===== src/rtl/stdp_weight_bank_if.sv =====
// ---------------------------------------------------------------------------
// stdp_weight_bank_if
//
// Request/response bundle for stdp_weight_bank.
//
// Parameters
//   AW       synapse address width (must equal the bank's derived AW)
//   W_WIDTH  weight width
//   STEP_W   update step width
//
// Signals
//   req_valid  request present                     (master -> slave)
//   req_ready  bank accepts a request this cycle   (slave  -> master)
//   req_addr   synapse index                       (master -> slave)
//   req_op     00 read, 01 add, 10 subtract, 11 clear
//   req_step   magnitude for add/subtract          (master -> slave)
//   rsp_valid  one-cycle response pulse            (slave  -> master)
//   rsp_addr   address of the completed request
//   rsp_weight weight after the update
//   rsp_sat    result was clamped
//   rsp_err    address out of range, nothing written
//   we         registered write strobe
// ---------------------------------------------------------------------------
interface stdp_weight_bank_if #(
    parameter int AW      = 2,
    parameter int W_WIDTH = 11,
    parameter int STEP_W  = 4
);
    logic               req_valid;
    logic               req_ready;
    logic [AW-1:0]      req_addr;
    logic [1:0]         req_op;
    logic [STEP_W-1:0]  req_step;
    logic               rsp_valid;
    logic [AW-1:0]      rsp_addr;
    logic [W_WIDTH-1:0] rsp_weight;
    logic               rsp_sat;
    logic               rsp_err;
    logic               we;

    modport master (
        output req_valid, req_addr, req_op, req_step,
        input  req_ready, rsp_valid, rsp_addr, rsp_weight, rsp_sat, rsp_err, we
    );

    modport slave (
        input  req_valid, req_addr, req_op, req_step,
        output req_ready, rsp_valid, rsp_addr, rsp_weight, rsp_sat, rsp_err, we
    );
endinterface


===== src/rtl/stdp_weight_bank.sv =====
// ---------------------------------------------------------------------------
// stdp_weight_bank
//
// Bank of N_SYN unsigned synapse weights with single-cycle saturating
// read-modify-write updates (potentiate / depress / clear / read).
// A request is accepted on a rising edge when req_valid && req_ready; the
// updated weight is stored on that same edge and reported on the bus for
// exactly one cycle afterwards.
//
// Optional feature (compile-time macro STDP_DECAY_EN):
//   a free-running idle counter triggers a decay sweep every DECAY_PERIOD
//   cycles; the sweep walks all addresses in order, one per cycle,
//   decrementing each weight by 1 (floored at 0) while req_ready is low.
//   With the macro undefined there is no counter and no sweep.
//
// Ports
//   clk   clock, rising edge
//   rst   asynchronous, active-high reset
//   bus   stdp_weight_bank_if.slave (request/response bundle, see interface)
//
// The interface instance must be built with AW = max(1, clog2(N_SYN)) and
// the same W_WIDTH / STEP_W as this module.
// ---------------------------------------------------------------------------
module stdp_weight_bank #(
    parameter int N_SYN        = 4,
    parameter int W_WIDTH      = 11,
    parameter int STEP_W       = 4,
    parameter int INIT_W       = 0,
    parameter int DECAY_PERIOD = 1024
) (
    input  logic                  clk,
    input  logic                  rst,
    stdp_weight_bank_if.slave     bus
);
    localparam int AW = (N_SYN > 1) ? $clog2(N_SYN) : 1;

    localparam logic [W_WIDTH-1:0] W_MAX  = {W_WIDTH{1'b1}};
    localparam logic [W_WIDTH-1:0] W_INIT = W_WIDTH'(INIT_W);

    localparam logic [1:0] OP_READ  = 2'b00;
    localparam logic [1:0] OP_POT   = 2'b01;
    localparam logic [1:0] OP_DEP   = 2'b10;
    localparam logic [1:0] OP_CLEAR = 2'b11;

    typedef enum logic {
        IDLE  = 1'b0,
        SWEEP = 1'b1
    } state_t;

    state_t state_reg, state_next;

    // Weight storage and per-entry next values
    logic [W_WIDTH-1:0] weight_reg [N_SYN];
    logic [W_WIDTH-1:0] weight_next [N_SYN];

    // Response / strobe registers
    logic               req_ready_reg;
    logic               rsp_valid_reg;
    logic [AW-1:0]      rsp_addr_reg;
    logic [W_WIDTH-1:0] rsp_weight_reg;
    logic               rsp_sat_reg;
    logic               rsp_err_reg;
    logic               we_reg;

    // Request datapath
    logic               accept;
    logic               addr_ok;
    logic [W_WIDTH-1:0] cur_w;
    logic [W_WIDTH:0]   step_ext;
    logic [W_WIDTH:0]   sum_w;
    logic [W_WIDTH:0]   diff_w;
    logic [W_WIDTH-1:0] new_w;
    logic               new_sat;
    logic               do_write;

    // Sweep control (constant zero when decay is not built in)
    logic               sweep_wr;
    logic [AW-1:0]      sweep_idx;

    assign accept   = bus.req_valid && req_ready_reg;
    assign addr_ok  = (32'(bus.req_addr) < N_SYN);
    assign step_ext = {{(W_WIDTH + 1 - STEP_W){1'b0}}, bus.req_step};
    assign sum_w    = {1'b0, cur_w} + step_ext;
    assign diff_w   = {1'b0, cur_w} - step_ext;

    // Read mux guarded per entry so out-of-range addresses on a
    // non-power-of-two bank never index past the array.
    always_comb begin
        cur_w = '0;
        for (int i = 0; i < N_SYN; i++) begin
            if (bus.req_addr == AW'(i)) begin
                cur_w = weight_reg[i];
            end
        end
    end

    // Saturating update. The extra top bit of sum/diff flags overflow or
    // borrow respectively.
    always_comb begin
        new_w    = cur_w;
        new_sat  = 1'b0;
        do_write = 1'b0;
        case (bus.req_op)
            OP_READ: begin
                new_w = cur_w;
            end
            OP_POT: begin
                do_write = 1'b1;
                if (sum_w[W_WIDTH]) begin
                    new_w   = W_MAX;
                    new_sat = 1'b1;
                end else begin
                    new_w = sum_w[W_WIDTH-1:0];
                end
            end
            OP_DEP: begin
                do_write = 1'b1;
                if (diff_w[W_WIDTH]) begin
                    new_w   = '0;
                    new_sat = 1'b1;
                end else begin
                    new_w = diff_w[W_WIDTH-1:0];
                end
            end
            OP_CLEAR: begin
                do_write = 1'b1;
                new_w    = W_INIT;
            end
            default: begin
                new_w = cur_w;
            end
        endcase
        if (!addr_ok) begin
            new_w    = '0;
            new_sat  = 1'b0;
            do_write = 1'b0;
        end
    end

    // Per-entry write selection. Requests and sweeps never overlap because
    // req_ready is low for the whole sweep.
    generate
        for (genvar gi = 0; gi < N_SYN; gi++) begin : g_entry
            logic req_hit;
            logic sweep_hit;
            assign req_hit   = accept && do_write && (bus.req_addr == AW'(gi));
            assign sweep_hit = sweep_wr && (sweep_idx == AW'(gi));
            assign weight_next[gi] =
                req_hit   ? new_w :
                sweep_hit ? ((weight_reg[gi] == '0) ? '0 : weight_reg[gi] - W_WIDTH'(1)) :
                            weight_reg[gi];
        end
    endgenerate

    always_ff @(posedge clk or posedge rst) begin
        if (rst) begin
            for (int i = 0; i < N_SYN; i++) begin
                weight_reg[i] <= W_INIT;
            end
        end else begin
            for (int i = 0; i < N_SYN; i++) begin
                weight_reg[i] <= weight_next[i];
            end
        end
    end

`ifdef STDP_DECAY_EN
    localparam int CNT_W = (DECAY_PERIOD > 2) ? $clog2(DECAY_PERIOD) : 1;

    logic [CNT_W-1:0] cnt_reg;
    logic [AW-1:0]    sweep_idx_reg;
    logic             sweep_due;
    logic             sweep_last;

    assign sweep_due  = (cnt_reg == CNT_W'(DECAY_PERIOD - 1));
    assign sweep_last = (sweep_idx_reg == AW'(N_SYN - 1));
    assign sweep_idx  = sweep_idx_reg;

    always_comb begin
        state_next = state_reg;
        sweep_wr   = 1'b0;
        case (state_reg)
            IDLE: begin
                if (sweep_due) begin
                    state_next = SWEEP;
                end
            end
            SWEEP: begin
                sweep_wr = 1'b1;
                if (sweep_last) begin
                    state_next = IDLE;
                end
            end
            default: begin
                state_next = IDLE;
            end
        endcase
    end

    // Idle counter restarts from zero whenever a sweep is entered or running,
    // so the next sweep is a full period after the previous one ends.
    always_ff @(posedge clk or posedge rst) begin
        if (rst) begin
            cnt_reg       <= '0;
            sweep_idx_reg <= '0;
        end else begin
            if (state_reg == IDLE && !sweep_due) begin
                cnt_reg <= cnt_reg + CNT_W'(1);
            end else begin
                cnt_reg <= '0;
            end
            if (state_reg == SWEEP && !sweep_last) begin
                sweep_idx_reg <= sweep_idx_reg + AW'(1);
            end else begin
                sweep_idx_reg <= '0;
            end
        end
    end
`else
    assign sweep_idx = '0;

    always_comb begin
        state_next = IDLE;
        sweep_wr   = 1'b0;
        case (state_reg)
            IDLE:    state_next = IDLE;
            default: state_next = IDLE;
        endcase
    end
`endif

    always_ff @(posedge clk or posedge rst) begin
        if (rst) begin
            state_reg <= IDLE;
        end else begin
            state_reg <= state_next;
        end
    end

    // req_ready is a register: it follows the next state, so it rises on the
    // first edge after reset and drops on the edge that enters a sweep.
    always_ff @(posedge clk or posedge rst) begin
        if (rst) begin
            req_ready_reg  <= 1'b0;
            rsp_valid_reg  <= 1'b0;
            rsp_addr_reg   <= '0;
            rsp_weight_reg <= '0;
            rsp_sat_reg    <= 1'b0;
            rsp_err_reg    <= 1'b0;
            we_reg         <= 1'b0;
        end else begin
            req_ready_reg <= (state_next == IDLE);
            rsp_valid_reg <= accept;
            we_reg        <= (accept && do_write) || sweep_wr;
            // Response fields hold their last values between responses.
            if (accept) begin
                rsp_addr_reg   <= bus.req_addr;
                rsp_weight_reg <= new_w;
                rsp_sat_reg    <= new_sat;
                rsp_err_reg    <= !addr_ok;
            end
        end
    end

    assign bus.req_ready  = req_ready_reg;
    assign bus.rsp_valid  = rsp_valid_reg;
    assign bus.rsp_addr   = rsp_addr_reg;
    assign bus.rsp_weight = rsp_weight_reg;
    assign bus.rsp_sat    = rsp_sat_reg;
    assign bus.rsp_err    = rsp_err_reg;
    assign bus.we         = we_reg;

endmodule


===== src/flat_wrapper.sv =====
// flat-port wrapper written by rule: the top's interface ports become plain ports
module stdp_weight_bank_flat 
#(
    parameter int N_SYN        = 4,
    parameter int W_WIDTH      = 11,
    parameter int STEP_W       = 4,
    parameter int INIT_W       = 0,
    parameter int DECAY_PERIOD = 1024
)
  (clk, rst, bus_req_valid, bus_req_addr, bus_req_op, bus_req_step, bus_req_ready, bus_rsp_valid, bus_rsp_addr, bus_rsp_weight, bus_rsp_sat, bus_rsp_err, bus_we);
  stdp_weight_bank_if #(.AW(((N_SYN > 1) ? $clog2(N_SYN) : 1)), .W_WIDTH(W_WIDTH), .STEP_W(STEP_W)) bus_i ();
  input  logic clk;
  input  logic rst;
  input wire logic [$bits(bus_i.req_valid)-1:0] bus_req_valid;
  input wire logic [$bits(bus_i.req_addr)-1:0] bus_req_addr;
  input wire logic [$bits(bus_i.req_op)-1:0] bus_req_op;
  input wire logic [$bits(bus_i.req_step)-1:0] bus_req_step;
  output wire logic [$bits(bus_i.req_ready)-1:0] bus_req_ready;
  output wire logic [$bits(bus_i.rsp_valid)-1:0] bus_rsp_valid;
  output wire logic [$bits(bus_i.rsp_addr)-1:0] bus_rsp_addr;
  output wire logic [$bits(bus_i.rsp_weight)-1:0] bus_rsp_weight;
  output wire logic [$bits(bus_i.rsp_sat)-1:0] bus_rsp_sat;
  output wire logic [$bits(bus_i.rsp_err)-1:0] bus_rsp_err;
  output wire logic [$bits(bus_i.we)-1:0] bus_we;
  assign bus_i.req_valid = bus_req_valid;
  assign bus_i.req_addr = bus_req_addr;
  assign bus_i.req_op = bus_req_op;
  assign bus_i.req_step = bus_req_step;
  assign bus_req_ready = bus_i.req_ready;
  assign bus_rsp_valid = bus_i.rsp_valid;
  assign bus_rsp_addr = bus_i.rsp_addr;
  assign bus_rsp_weight = bus_i.rsp_weight;
  assign bus_rsp_sat = bus_i.rsp_sat;
  assign bus_rsp_err = bus_i.rsp_err;
  assign bus_we = bus_i.we;
  stdp_weight_bank #(.N_SYN(N_SYN), .W_WIDTH(W_WIDTH), .STEP_W(STEP_W), .INIT_W(INIT_W), .DECAY_PERIOD(DECAY_PERIOD)) u_core (.clk(clk), .rst(rst), .bus(bus_i));
endmodule

===== config.mk =====
export PLATFORM = asap7
export DESIGN_NAME = stdp_weight_bank_flat
export DESIGN_NICKNAME = d
export VERILOG_FILES = /design/src/rtl/stdp_weight_bank_if.sv /design/src/rtl/stdp_weight_bank.sv /design/src/flat_wrapper.sv
export SDC_FILE = /design/constraint.sdc
export NUM_CORES = 1
export LEC_CHECK = 0
export BUFFER_PORTS_ARGS = -buffer_cell BUFx2_ASAP7_75t_R
export CORE_MARGIN = 1
export CORE_UTILIZATION = 51
export CORNER = BC
export CTS_CLUSTER_SIZE = 12
export DETAILED_ROUTE_END_ITERATION = 6
export GPL_TIMING_DRIVEN = 0
export PLACE_DENSITY = 0.76
export SYNTH_ARGS = -nofsm -noshare
export SYNTH_HDL_FRONTEND = slang
export SYNTH_SLANG_ARGS = --single-unit

===== constraint.sdc =====
# times in ps, capacitances in fF
create_clock -name clk -period 860 [get_ports clk]
set_input_delay 172 -clock clk [delete_from_list [all_inputs] [get_ports clk]]
set_output_delay 172 -clock clk [all_outputs]
set_load 2 [all_outputs]

# Word-level counts from Yosys, hierarchy flattened

Cells that the tools add are included.

Bits in registers: 61
Latch bits: 0
Memory bits (writable): 0
Bits in read-only memories: 0
Bits of input ports: 11
Word-level logic and storage cells: 42
Memories kept: 0

Add/sub/neg operators: 2
$mul: 0
Divide/modulo/power cells: 0
$lt $le $gt $ge: 0
Eq/ne operators: 6
Shift-type cells: 0
Mux-type cells: 15
Bitwise logic cells: 0
Reduce and logical (&&, ||, !) cells: 9

Operators by type and width:

| operator           | count |
|---|---|
| $mux 11            | 10 |
| $pmux 11 s4        | 1 |
| $add 11x4->12      | 1 |
| $sub 11x4->12      | 1 |
| $eq 2x2->1 const B | 4 |
| $logic_and 1x1->1  | 6 |
| $eq 2x1->1 const B | 2 |
| $logic_not 2->1    | 2 |
| $mux 1             | 3 |
| $reduce_or 3->1    | 1 |
| $pmux 1 s2         | 1 |

# Depth between registers and ports, before layout

Gate-level depths: netlist of the first run.

Depth after elaboration: 9
Gate-level depth with buffers: 15
Depth with buffers taken out: 13

# Worst setup path before layout of the first run

OpenSTA, ideal clock, no wires.

Path kind: input port to flip-flop
Start point: input bus_req_addr[0]
End point: register u_core.weight_reg[5] (netlist name)
Library setup time: 14.7 ps
Data arrival time: 455.1 ps
Required time: 845.3 ps
Slack: 390.2 ps
Stages: 15
Cell sequence: BUFx6f BUFx6f BUFx3 OA211x2 AO21x1 OR2x2 FAx1 INVx1 FAx1 FAx1 OR2x2 XNOR2x2 AO32x1 AO21x2 OA21x2

Longest elaborated chain between the ends: 9
Elaborated cells between the ends (all ways): 15
Those cells by class: 2 x add/sub; 3 x eq/ne; 8 x mux; 2 x reduce/logical

RTL lines:

| what                                                  | RTL line                                         | RTL |
|---|---|---|
| start, declared                                       | flat_wrapper.sv:15                               | `input wire logic [$bits(bus_i.req_addr)-1:0] bus_req_addr;` |
| $logic_not 2->1                                       | stdp_weight_bank.sv:91                           | `if (bus.req_addr == AW'(i)) begin` |
| $mux 11 (4 in a row)                                  | stdp_weight_bank.sv:91                           |  |
| $sub 11x4->12 / $add 11x4->12 (equally long branches) | stdp_weight_bank.sv:84, stdp_weight_bank.sv:83   |  |
| $mux 11 (on tied branches)                            | stdp_weight_bank.sv:118, stdp_weight_bank.sv:109 |  |
| $pmux 11 s4                                           | stdp_weight_bank.sv:103                          | `case (bus.req_op)` |
| $mux 11                                               | stdp_weight_bank.sv:149                          | `req_hit ? new_w :` |
| end signal, assigned by index                         | stdp_weight_bank.sv:162                          | `weight_reg[i] <= weight_next[i];` |
| end, declared                                         | stdp_weight_bank.sv:53                           | `logic [W_WIDTH-1:0] weight_reg [N_SYN];` |

Parallel ways exist; a longest one is shown, timed or not. The select of a mux whose other input is x is not followed.
A chain may end at the register's enable or synchronous reset.

# Worst setup path after layout of the first run

Start point: input bus_req_addr[1]
End point: register u_core.weight_reg[5] (netlist name)

The elaborated chain is that of the path after synthesis.

==> results.cfg, run 1 <==
[synthesis]
synth_warnings = 1
yosysTopAreaCellShare_pct = 38.4
ys_top_cells_by_area = DFFASRHQNx1 (38%), OA21x2 (10%), NAND2x1 (9.3%)
yosys.area_share.simple_pct = 20.9
synth-compound-area-share_pct = 29.0
synth_fa_ha_area_share_pct = 1.79
syn-mean-instance-area_sq_um = 0.135
ys_seq_area_share_pct = 38.4
ys.flop_type = DFFASRHQNx1
ys_top_cells_by_count = NAND2x1 (64), OA21x2 (62), DFFASRHQNx1 (61), INVx1 (49)
postSynthCellCount = 445
yosysMostFrequentCell = NAND2x1
synth_area_leader_cell = DFFASRHQNx1
synth_comb_area_leader = compound AO/OA/AOI/OAI gates
synthXorXnorAreaFrac_pct = 1.33
yosysUniqueCellTypes = 42
synthArstFlopShare_pct = 100
netlist_area_sq_um = 60.3
synth.ff_latch_count = 61

[setup_path]
cp_cell_sequence = BUFx2, BUFx2, OA211x2, AO21x1, OR2x2, FAx1, INVx1, FAx1, FAx1, OR2x2, XNOR2x2, AO32x1, AO21x2, OA21x2
cpMostUsedCell = FAx1
worstPathRequired_ps = 891
crit_path_end_kind = flop
critical_path.slowest_cell = OA211x2
worst_setup_path_start_kind = primary input
critical_path.max_fanout = 10
cpPeakStageDelay_ps = 33
crit_type = in -> reg
arrival_ps = 489

[sta]
fmax_ghz = 2.18
setup_tns_ps = 0
period_minus_slack_ps = 458
hold_violations = 0
setup_viol_count_final = 0
period_share_pct = 53.3
fin_skew_ps = 2.79
rsz0062_at_grt = false
relSlewSlack_pct = 68.7
tightest_slew_ps = 100
drv_slew = 0

[clock_tree]
cts_sinks = 61
clockRootBuffer = BUFx4
cts.htree.levels = 3
numCtsBuffers = 9
cts_hold_buf = 0
cts_resized = 0
clk_pin_slew_ps = 14
cts_setup_buffers = 0
cts_tree = built
clk_latency_ps = 46
clockBufferDepth = 2

[final_layout]
design.final.nets = 559
fillers = 598
largest_register_ffs = 44
drive_gt1_share_pct = 38.4
num_antenna_cells = 0
fin_util_pct = 61.2
synthToLayoutAreaGrowth_pct = 15.4

[power]
p_sw_uw = 146
sw_frac_of_total_pct = 33.5
internal-power_uw = 290
seq_power_share_pct = 36.2
p_leak_uw = 0.0358
power_frac_comb_pct = 41.0
powerDensity_nw_per_um2 = 6270
clockPowerShare_pct = 22.8
ir_drop_uv = 2180

[routing]
num_vias = 4545
drc = 0
drt-pass1-iter-count = 4
post_drt_wl_per_cell_microns = 2.06
wl_m2_microns = 458
ant_nets = 0
viasPerCell = 7.25
wl_m3_microns = 650
route.m4.wl_microns = 135
drtIter0Drc = 98
routed_wl_mm = 1.29

[grt]
grt_pass1_wl_mm = 2.08
grt-ovfl-total = 0
grt_pass1_vias = 4093
groute.usage.overall_pct = 9.91
grt_start_max_net_pins = 36

[die]
rows = 39
die-area_sq_um = 166
core_sq_um = 114
fp.dieH_microns = 12.9
die_w_microns = 12.9
initial_utilization_pct = 53.0
ioPinCount = 29

[min_path]
hp-class = reg -> reg

[place]
gp_congestion = 0.573
dp_hpwl_microns = 968
port_buffers = 26

[status]
status = complete, no violations

[flow_run]
drv_cap = 0
[power by group through the flow]
| stage | registers, uW | logic [uW] | clock network (uW) |
|---|---|---|---|
| 2_1_floorplan | 159 | 154 | 0 |
| 3_3_place_gp | 161 | 175 | 0 |
| 3_5_place_dp | 160 | 177 | 0 |
| 4_1_cts | 158 | 178 | 101 |
| 5_1_grt | 159 | 187 | 104 |
| 6_report | 158 | 179 | 99.7 |
[per-stage QoR]
step                total power (uW)  cell area (sq um)  std cells  hold slack [ps]  setup WS, ps
floorplan                        313               63.0        506             37.3           390
global placement                 336               67.1        610             38.3           360
detailed placement               338               67.5        611             38.6           358
CTS                              437               69.6        627             38.8           405
global route                     450               69.6        627             39.8           396
finish                           436               69.6        627             38.9           402
[critical path: cells and delay by family]
family | cells | cell delay, ps
compound gates | 5 | 109
xor+xnor | 1 | 20
fa+ha+maj | 3 | 76
buf+inv | 3 | 65
simple gates | 2 | 42
[final cells by class]
class | count | area, sq um | share of cell area [%]
clock buffer | 15 | 2.04 | 2.93
timing repair buffer | 27 | 2.22 | 3.18
tie | 63 | 2.76 | 3.96
inverter | 51 | 2.27 | 3.27
buffer | 31 | 2.86 | 4.11
sequential | 61 | 23.1 | 33.2
clock inverter | 1 | 0.0875 | 0.126
multi-input combinational | 300 | 32.0 | 45.9
tap | 78 | 2.27 | 3.27
[placed cells by master, fill, tap and decap left out, types with 8 or more instances in the layout]
cell / Yosys / final
OA211x2: 18 / 18
OR2x2: 13 / 13
AO21x1: 22 / 22
OA21x2: 62 / 62
INVx1: 49 / 48
DFFASRHQNx1: 61 / 61
BUFx2: 22 / 49
BUFx4: 0 / 9
OR4x1: 8 / 8
NAND2x1: 64 / 64
TIEHIx1: 1 / 62
NOR2x1: 12 / 12
AND2x2: 19 / 19
OR3x1: 9 / 9
[kinds of logic (layout without fill, tap and decap cells)]
family,count (synthesis),after routing
AOI/OAI and AO/OA,149,149
buffers and inverters,82,125
xor gates and xnor gates,5,5
and+or+nand+nor,140,140
adders and majority gates,6,6
other,2,63
DFF,61,61
[layer usage]
metal	track usage (%)	part of all wire [%]
M2	23.5	35
M3	20.1	50
M4	1.84	10
M5	3.04	3.6
M6	0	0
M7	0	0
[final timing paths]
check / startpoint / end / slack, ps / cells past startpoint
min reg2reg: u_core.weight_reg[14] / u_core.weight_reg[14] / 39 / 1
min in group asynchronous: rst / u_core.weight_reg[5] / 141 / 2
max in group asynchronous: rst / u_core.weight_reg[40] / 656 / 3
min: u_core.weight_reg[14] / u_core.weight_reg[14] / 39 / 1
max: bus_req_addr[1] / u_core.weight_reg[5] / 402 / 14
max reg2reg: u_core.weight_reg[1] / u_core.weight_reg[42] / 520 / 13
Power figures use the tool's default switching activity.
==> run 2, diff against run 1 <==
PLACE_DENSITY = 0.78   (was 0.76)
clock period = 400 ps   (was 860 ps; I/O delays follow)
==> run 2 against run 1 <==
  * Sequential cell count unchanged
  * Total power increased by 110%
  * Utilization decreased by 0.15 points
  * Critical path type unchanged
  * Critical path depth unchanged
  * Highest routed layer unchanged
  * Clock power increased by 100%
  * Via count unchanged
  * Clock-buffer cell count decreased by 1
  * Non-clock buffer count unchanged
  * Sequential power increased by 120%
  * Routed wire length increased by 2.6%
==> results.cfg, run 2 (synthesis gave the netlist of run 1 again) <==
[final_layout]
synthToLayoutAreaGrowth_pct = 15.1
largest_register_ffs = 44
fillers = 606
design.final.nets = 559
multi_input_area_sq_um = 32.0
final_common_cell = NAND2x1
final_cell_mix = NAND2x1 (64), OA21x2 (62), TIEHIx1 (62)
num_antenna_cells = 0
drive_gt1_share_pct = 38.4
layoutNonFillerInstCount = 627
seq_area_sq_um = 23.1

[min_path]
hold_depth = 1
hp-class = reg -> reg

[grt]
grt_pass1_wl_mm = 2.08
grt_pass1_vias = 4047
m2_usage_pct = 22.5
grt_use_m3_pct = 21.2
groute.usage.overall_pct = 10.0
top_usage_layer = M2
grt_start_max_net_pins = 38
grt-ovfl-total = 0
use_m4_pct = 2.59

[clock_tree]
clockBufferDepth = 2
clockRootBuffer = BUFx4
cts.htree.levels = 3
clk_latency_ps = 46
cts_setup_buffers = 0
cts_sinks = 61
cts_tree = built
cts_hold_buf = 0
cts_resized = 0
clk_pin_slew_ps = 16
numCtsBuffers = 9

[setup_path]
crit_path_end_kind = flop
worst_setup_path_start_kind = primary input
critical_path.max_fanout = 10
cp-startpoint = bus_req_addr[1]
ff2ff_path_depth = 13
worstPathRequired_ps = 441
timing.rr.start = u_core.weight_reg[1]
crit_type = in -> reg
cp-endpoint = u_core.bus.rsp_weight[5]
rrSetupSlack_ps = 64
arrival_ps = 408
r2r-end = u_core.weight_reg[42]

[sta]
fin_skew_ps = 3.05
rsz0062_at_grt = false
setup_viol_count_final = 0
period_share_pct = 91.9
worst_slack_ps = 32.5
relSlewSlack_pct = 72.1
hold_violations = 0
period_minus_slack_ps = 367
fmax_ghz = 2.72
drv_slew = 0
hold_ws_ps = 38.8
tightest_slew_ps = 89.1

[power]
seq_power_share_pct = 36.8
powerDensity_nw_per_um2 = 13300
clockPowerShare_pct = 21.6
p_sw_uw = 315
internal-power_uw = 608
power_frac_comb_pct = 41.6
ir_drop_uv = 4510
p_leak_uw = 0.0356
sw_frac_of_total_pct = 34.1

[die]
initial_utilization_pct = 53.0
fp.dieH_microns = 12.9
rows = 39
core_sq_um = 114
die_w_microns = 12.9
ioPinCount = 29
die-area_sq_um = 166

[routing]
num_vias = 4545
drtIter0Drc = 131
routed_wl_mm = 1.33
wl_m2_microns = 439
route.m4.wl_microns = 169
drc = 0
ant_nets = 0
viasPerCell = 7.25
post_drt_wl_per_cell_microns = 2.11
wl_m3_microns = 684
drt-pass1-iter-count = 4

[status]
status = complete, no violations

[place]
place_ws_ps = -11.2
dpl.cell_count = 611
port_buffers = 26
gp_congestion = 0.566
dp_hpwl_microns = 984

[flow_run]
drv_cap = 0
==> run 2: cell types whose count changed in the layout (fill, tap and decap cells not counted) <==
cell	before	now
INVx3	0	2
BUFx12	3	2
INVx4	1	0
==> run 2: metrics by stage <==
stage | setup TNS (ps) | total power, uW | utilization (%) | cell area, sq um
finish | 0 | 923 | 61.0 | 69.4
global route | 0 | 951 | 61.0 | 69.4
CTS | 0 | 923 | 61.0 | 69.4
detailed placement | -74.5 | 726 | 59.3 | 67.5
global placement | -45.5 | 721 | 59.0 | 67.1
floorplan | 0 | 673 | - | 63.0
==> run 2: routing by layer <==
metal | vias up | part of all wire, %
M1 | 1654 | -
M2 | 2535 | 33
M3 | 324 | 52
M4 | 32 | 13
M5 | 0 | 2.4
M6 | 0 | 0
M7 | - | 0
==> run 2: critical path, stage by stage <==
cell and delay [ps]:
BUFx2 18, BUFx2 29, OA211x2 34, AO21x1 20
OR2x2 20, FAx1 22, INVx1 19, FAx1 26
FAx1 27, OR2x2 22, XNOR2x2 17, AO32x1 22
AO21x2 24, OA21x2 20
==> run 2: final cells by class <==
cell class | count | area share [%]
Clock buffer | 14 | 2.60
Timing Repair Buffer | 27 | 3.19
Tie cell | 63 | 3.97
Clock inverter | 2 | 0.210
Inverter | 51 | 3.28
Buffer | 31 | 4.12
Tap cell | 78 | 3.28
Sequential cell | 61 | 33.3
Multi-Input combinational cell | 300 | 46.0
==> run 2: power by group through the flow <==
stage               registers [uW]  logic, uW  clock network [uW]
floorplan                      341        332                   0
global placement               346        375                   0
detailed placement             345        381                   0
CTS                            340        383                 200
global route                   343        400                 208
finish                         340        384                 199
==> run 2: worst min-delay path by stage <==
stage | startpoint | endpoint
after floorplan | u_core.bus.rsp_weight[3] | u_core.bus.rsp_weight[3]
after global placement | u_core.weight_reg[36] | u_core.weight_reg[36]
after detailed placement | u_core.weight_reg[36] | u_core.weight_reg[36]
after CTS | u_core.weight_reg[36] | u_core.weight_reg[36]
after global routing | u_core.bus.rsp_weight[3] | u_core.bus.rsp_weight[3]
final | u_core.bus.rsp_weight[3] | u_core.bus.rsp_weight[3]
==> run 3, diff against run 2 <==
PLACE_DENSITY = 0.71   (was 0.78)
==> run 3 against run 2 <==
  * Clock-buffer cell count unchanged
  * Critical path depth is the same
  * Utilization unchanged
  * Largest power group unchanged
  * Largest cell class unchanged
  * Global-route usage increased by 0.23 points
==> results.cfg, run 3 (synthesis gave the netlist of run 1 again) <==
[setup_path]
ff2ff_path_depth = 13
r2r-end = u_core.weight_reg[42]
cp_cell_sequence = BUFx2, BUFx2, OA211x2, AO21x1, OR2x2, FAx1, INVx1, FAx1, FAx1, OR2x2, XNOR2x2, AO32x1, AO21x2, OA21x2
cp-startpoint = bus_req_addr[1]
arrival_ps = 401
rrSetupSlack_ps = 62
timing.rr.start = u_core.weight_reg[1]
cpPeakStageDelay_ps = 34
crit_path_end_kind = flop
worst-path-stages = 14
worstPathRequired_ps = 431
critPathTopFamily = compound AO/OA/AOI/OAI gates
critical_path.max_fanout = 10
path_buf_inv = 3
cp-endpoint = u_core.weight_reg[16]
worst_setup_path_start_kind = primary input
cpMostUsedCell = FAx1
crit_type = in -> reg
critical_path.slowest_cell = OA211x2

[grt]
grt-ovfl-total = 0
groute.usage.overall_pct = 10.3
grt_pass1_vias = 4166
grt_pass1_wl_mm = 2.13
grt_start_max_net_pins = 43

[power]
power_frac_comb_pct = 41.6
ir_drop_uv = 5120
internal-power_uw = 608
p_leak_uw = 0.0356
sw_frac_of_total_pct = 34.2
clockPowerShare_pct = 21.7
powerDensity_nw_per_um2 = 13300
p_sw_uw = 316
seq_power_share_pct = 36.7

[place]
port_buffers = 26
place_ws_ps = -11.3
dp_hpwl_mm = 1.00
gp_congestion = 0.581

[sta]
period_minus_slack_ps = 370
hold_violations = 0
fin_skew_ps = 3.09
setup_viol_count_final = 0
worst_slack_ps = 30.1
tightest_slew_ps = 70.9
relSlewSlack_pct = 77.8
fmax_ghz = 2.70
hold_ws_ps = 38.9
rsz0062_at_grt = false
period_share_pct = 92.5
drv_slew = 0

[routing]
viasPerCell = 7.13
routed_wl_mm = 1.35
route.m4.wl_microns = 150
wl_m3_microns = 684
wl_m2_microns = 482
ant_nets = 0
num_vias = 4470
drt-pass1-iter-count = 4
post_drt_wl_per_cell_microns = 2.16
drtIter0Drc = 97
drc = 0

[final_layout]
final_common_cell = NAND2x1
fin_util_pct = 61.0
drive_gt1_share_pct = 38.4
largest_register_ffs = 44
synthToLayoutAreaGrowth_pct = 15.1
num_antenna_cells = 0
design.final.nets = 559
fillers = 633
final_cell_mix = NAND2x1 (64), OA21x2 (62), TIEHIx1 (62)

[clock_tree]
cts_tree = built
clockRootBuffer = BUFx4
clockBufferDepth = 2
numCtsBuffers = 9
cts.htree.levels = 3
clk_pin_slew_ps = 16
cts_setup_buffers = 0
cts_resized = 0
cts_hold_buf = 0
cts_sinks = 61
clk_latency_ps = 46

[die]
fp.dieH_microns = 12.9
die-area_sq_um = 166
die_w_microns = 12.9
initial_utilization_pct = 53.0
core_sq_um = 114
ioPinCount = 29
rows = 39

[status]
status = complete, no violations

[min_path]
min_from = u_core.bus.rsp_weight[3]
hp-class = reg -> reg

[flow_run]
drv_cap = 0
[run 3: through the flow]
step | cell area, sq um | cells | total power, uW | setup TNS, ps
floorplan | 63.0 | 506 | 673 | 0
global placement | 67.1 | 610 | 723 | -64.2
detailed placement | 67.5 | 611 | 727 | -87.5
CTS | 69.4 | 627 | 926 | 0
global route | 69.4 | 627 | 955 | 0
finish | 69.4 | 627 | 924 | 0
[run 3: worst min-delay path by stage]
stage                                     endpoint  slack [ps]  depth (start not counted)
after detailed placement  u_core.bus.rsp_weight[3]          39                          1
after global placement       u_core.weight_reg[36]          38                          1
final                     u_core.bus.rsp_weight[3]          39                          1
after global routing         u_core.weight_reg[36]          40                          1
after CTS                 u_core.bus.rsp_weight[3]          39                          1
after floorplan           u_core.bus.rsp_weight[3]          37                          1
[run 3: power by group through the flow]
stage               logic, uW  registers, uW  clock network (uW)
finish                    385            340                 200
global route              402            343                 211
CTS                       383            340                 203
detailed placement        382            345                   0
global placement          377            346                   0
floorplan                 332            341                   0
[run 3: per-layer routing]
| metal | global-route usage (%) | vias to the layer above | part of all wire, % |
|---|---|---|---|
| M7 | 0 | - | 0 |
| M2 | 23.3 | 2477 | 36 |
| M4 | 2.88 | 32 | 11 |
| M1 | - | 1654 | - |
| M6 | 0 | 0 | 0 |
| M5 | 2.57 | 0 | 2.6 |
| M3 | 21.4 | 307 | 51 |
[run 3: area by class of cell]
class	instances	area, sq um	area share, %
multi-input combinational	300	32.0	46.0
sequential	61	23.1	33.3
buffer	31	2.86	4.12
tie	63	2.76	3.97
inverter	51	2.27	3.28
tap	78	2.27	3.28
timing repair buffer	27	2.22	3.19
clock buffer	14	1.81	2.60
clock inverter	2	0.146	0.210
[run 3: worst register-to-register path, stage delays in order, from the launching register on]
cell and delay, ps:
DFFASRHQNx1 47, NAND2x1 7, OA211x2 25, AO21x1 18, BUFx2 22, FAx1 27, INVx1 16, OR3x1 22
AO221x1 20, BUFx3 20, AO21x1 19, OR5x1 32, AO32x1 35, OA21x2 24
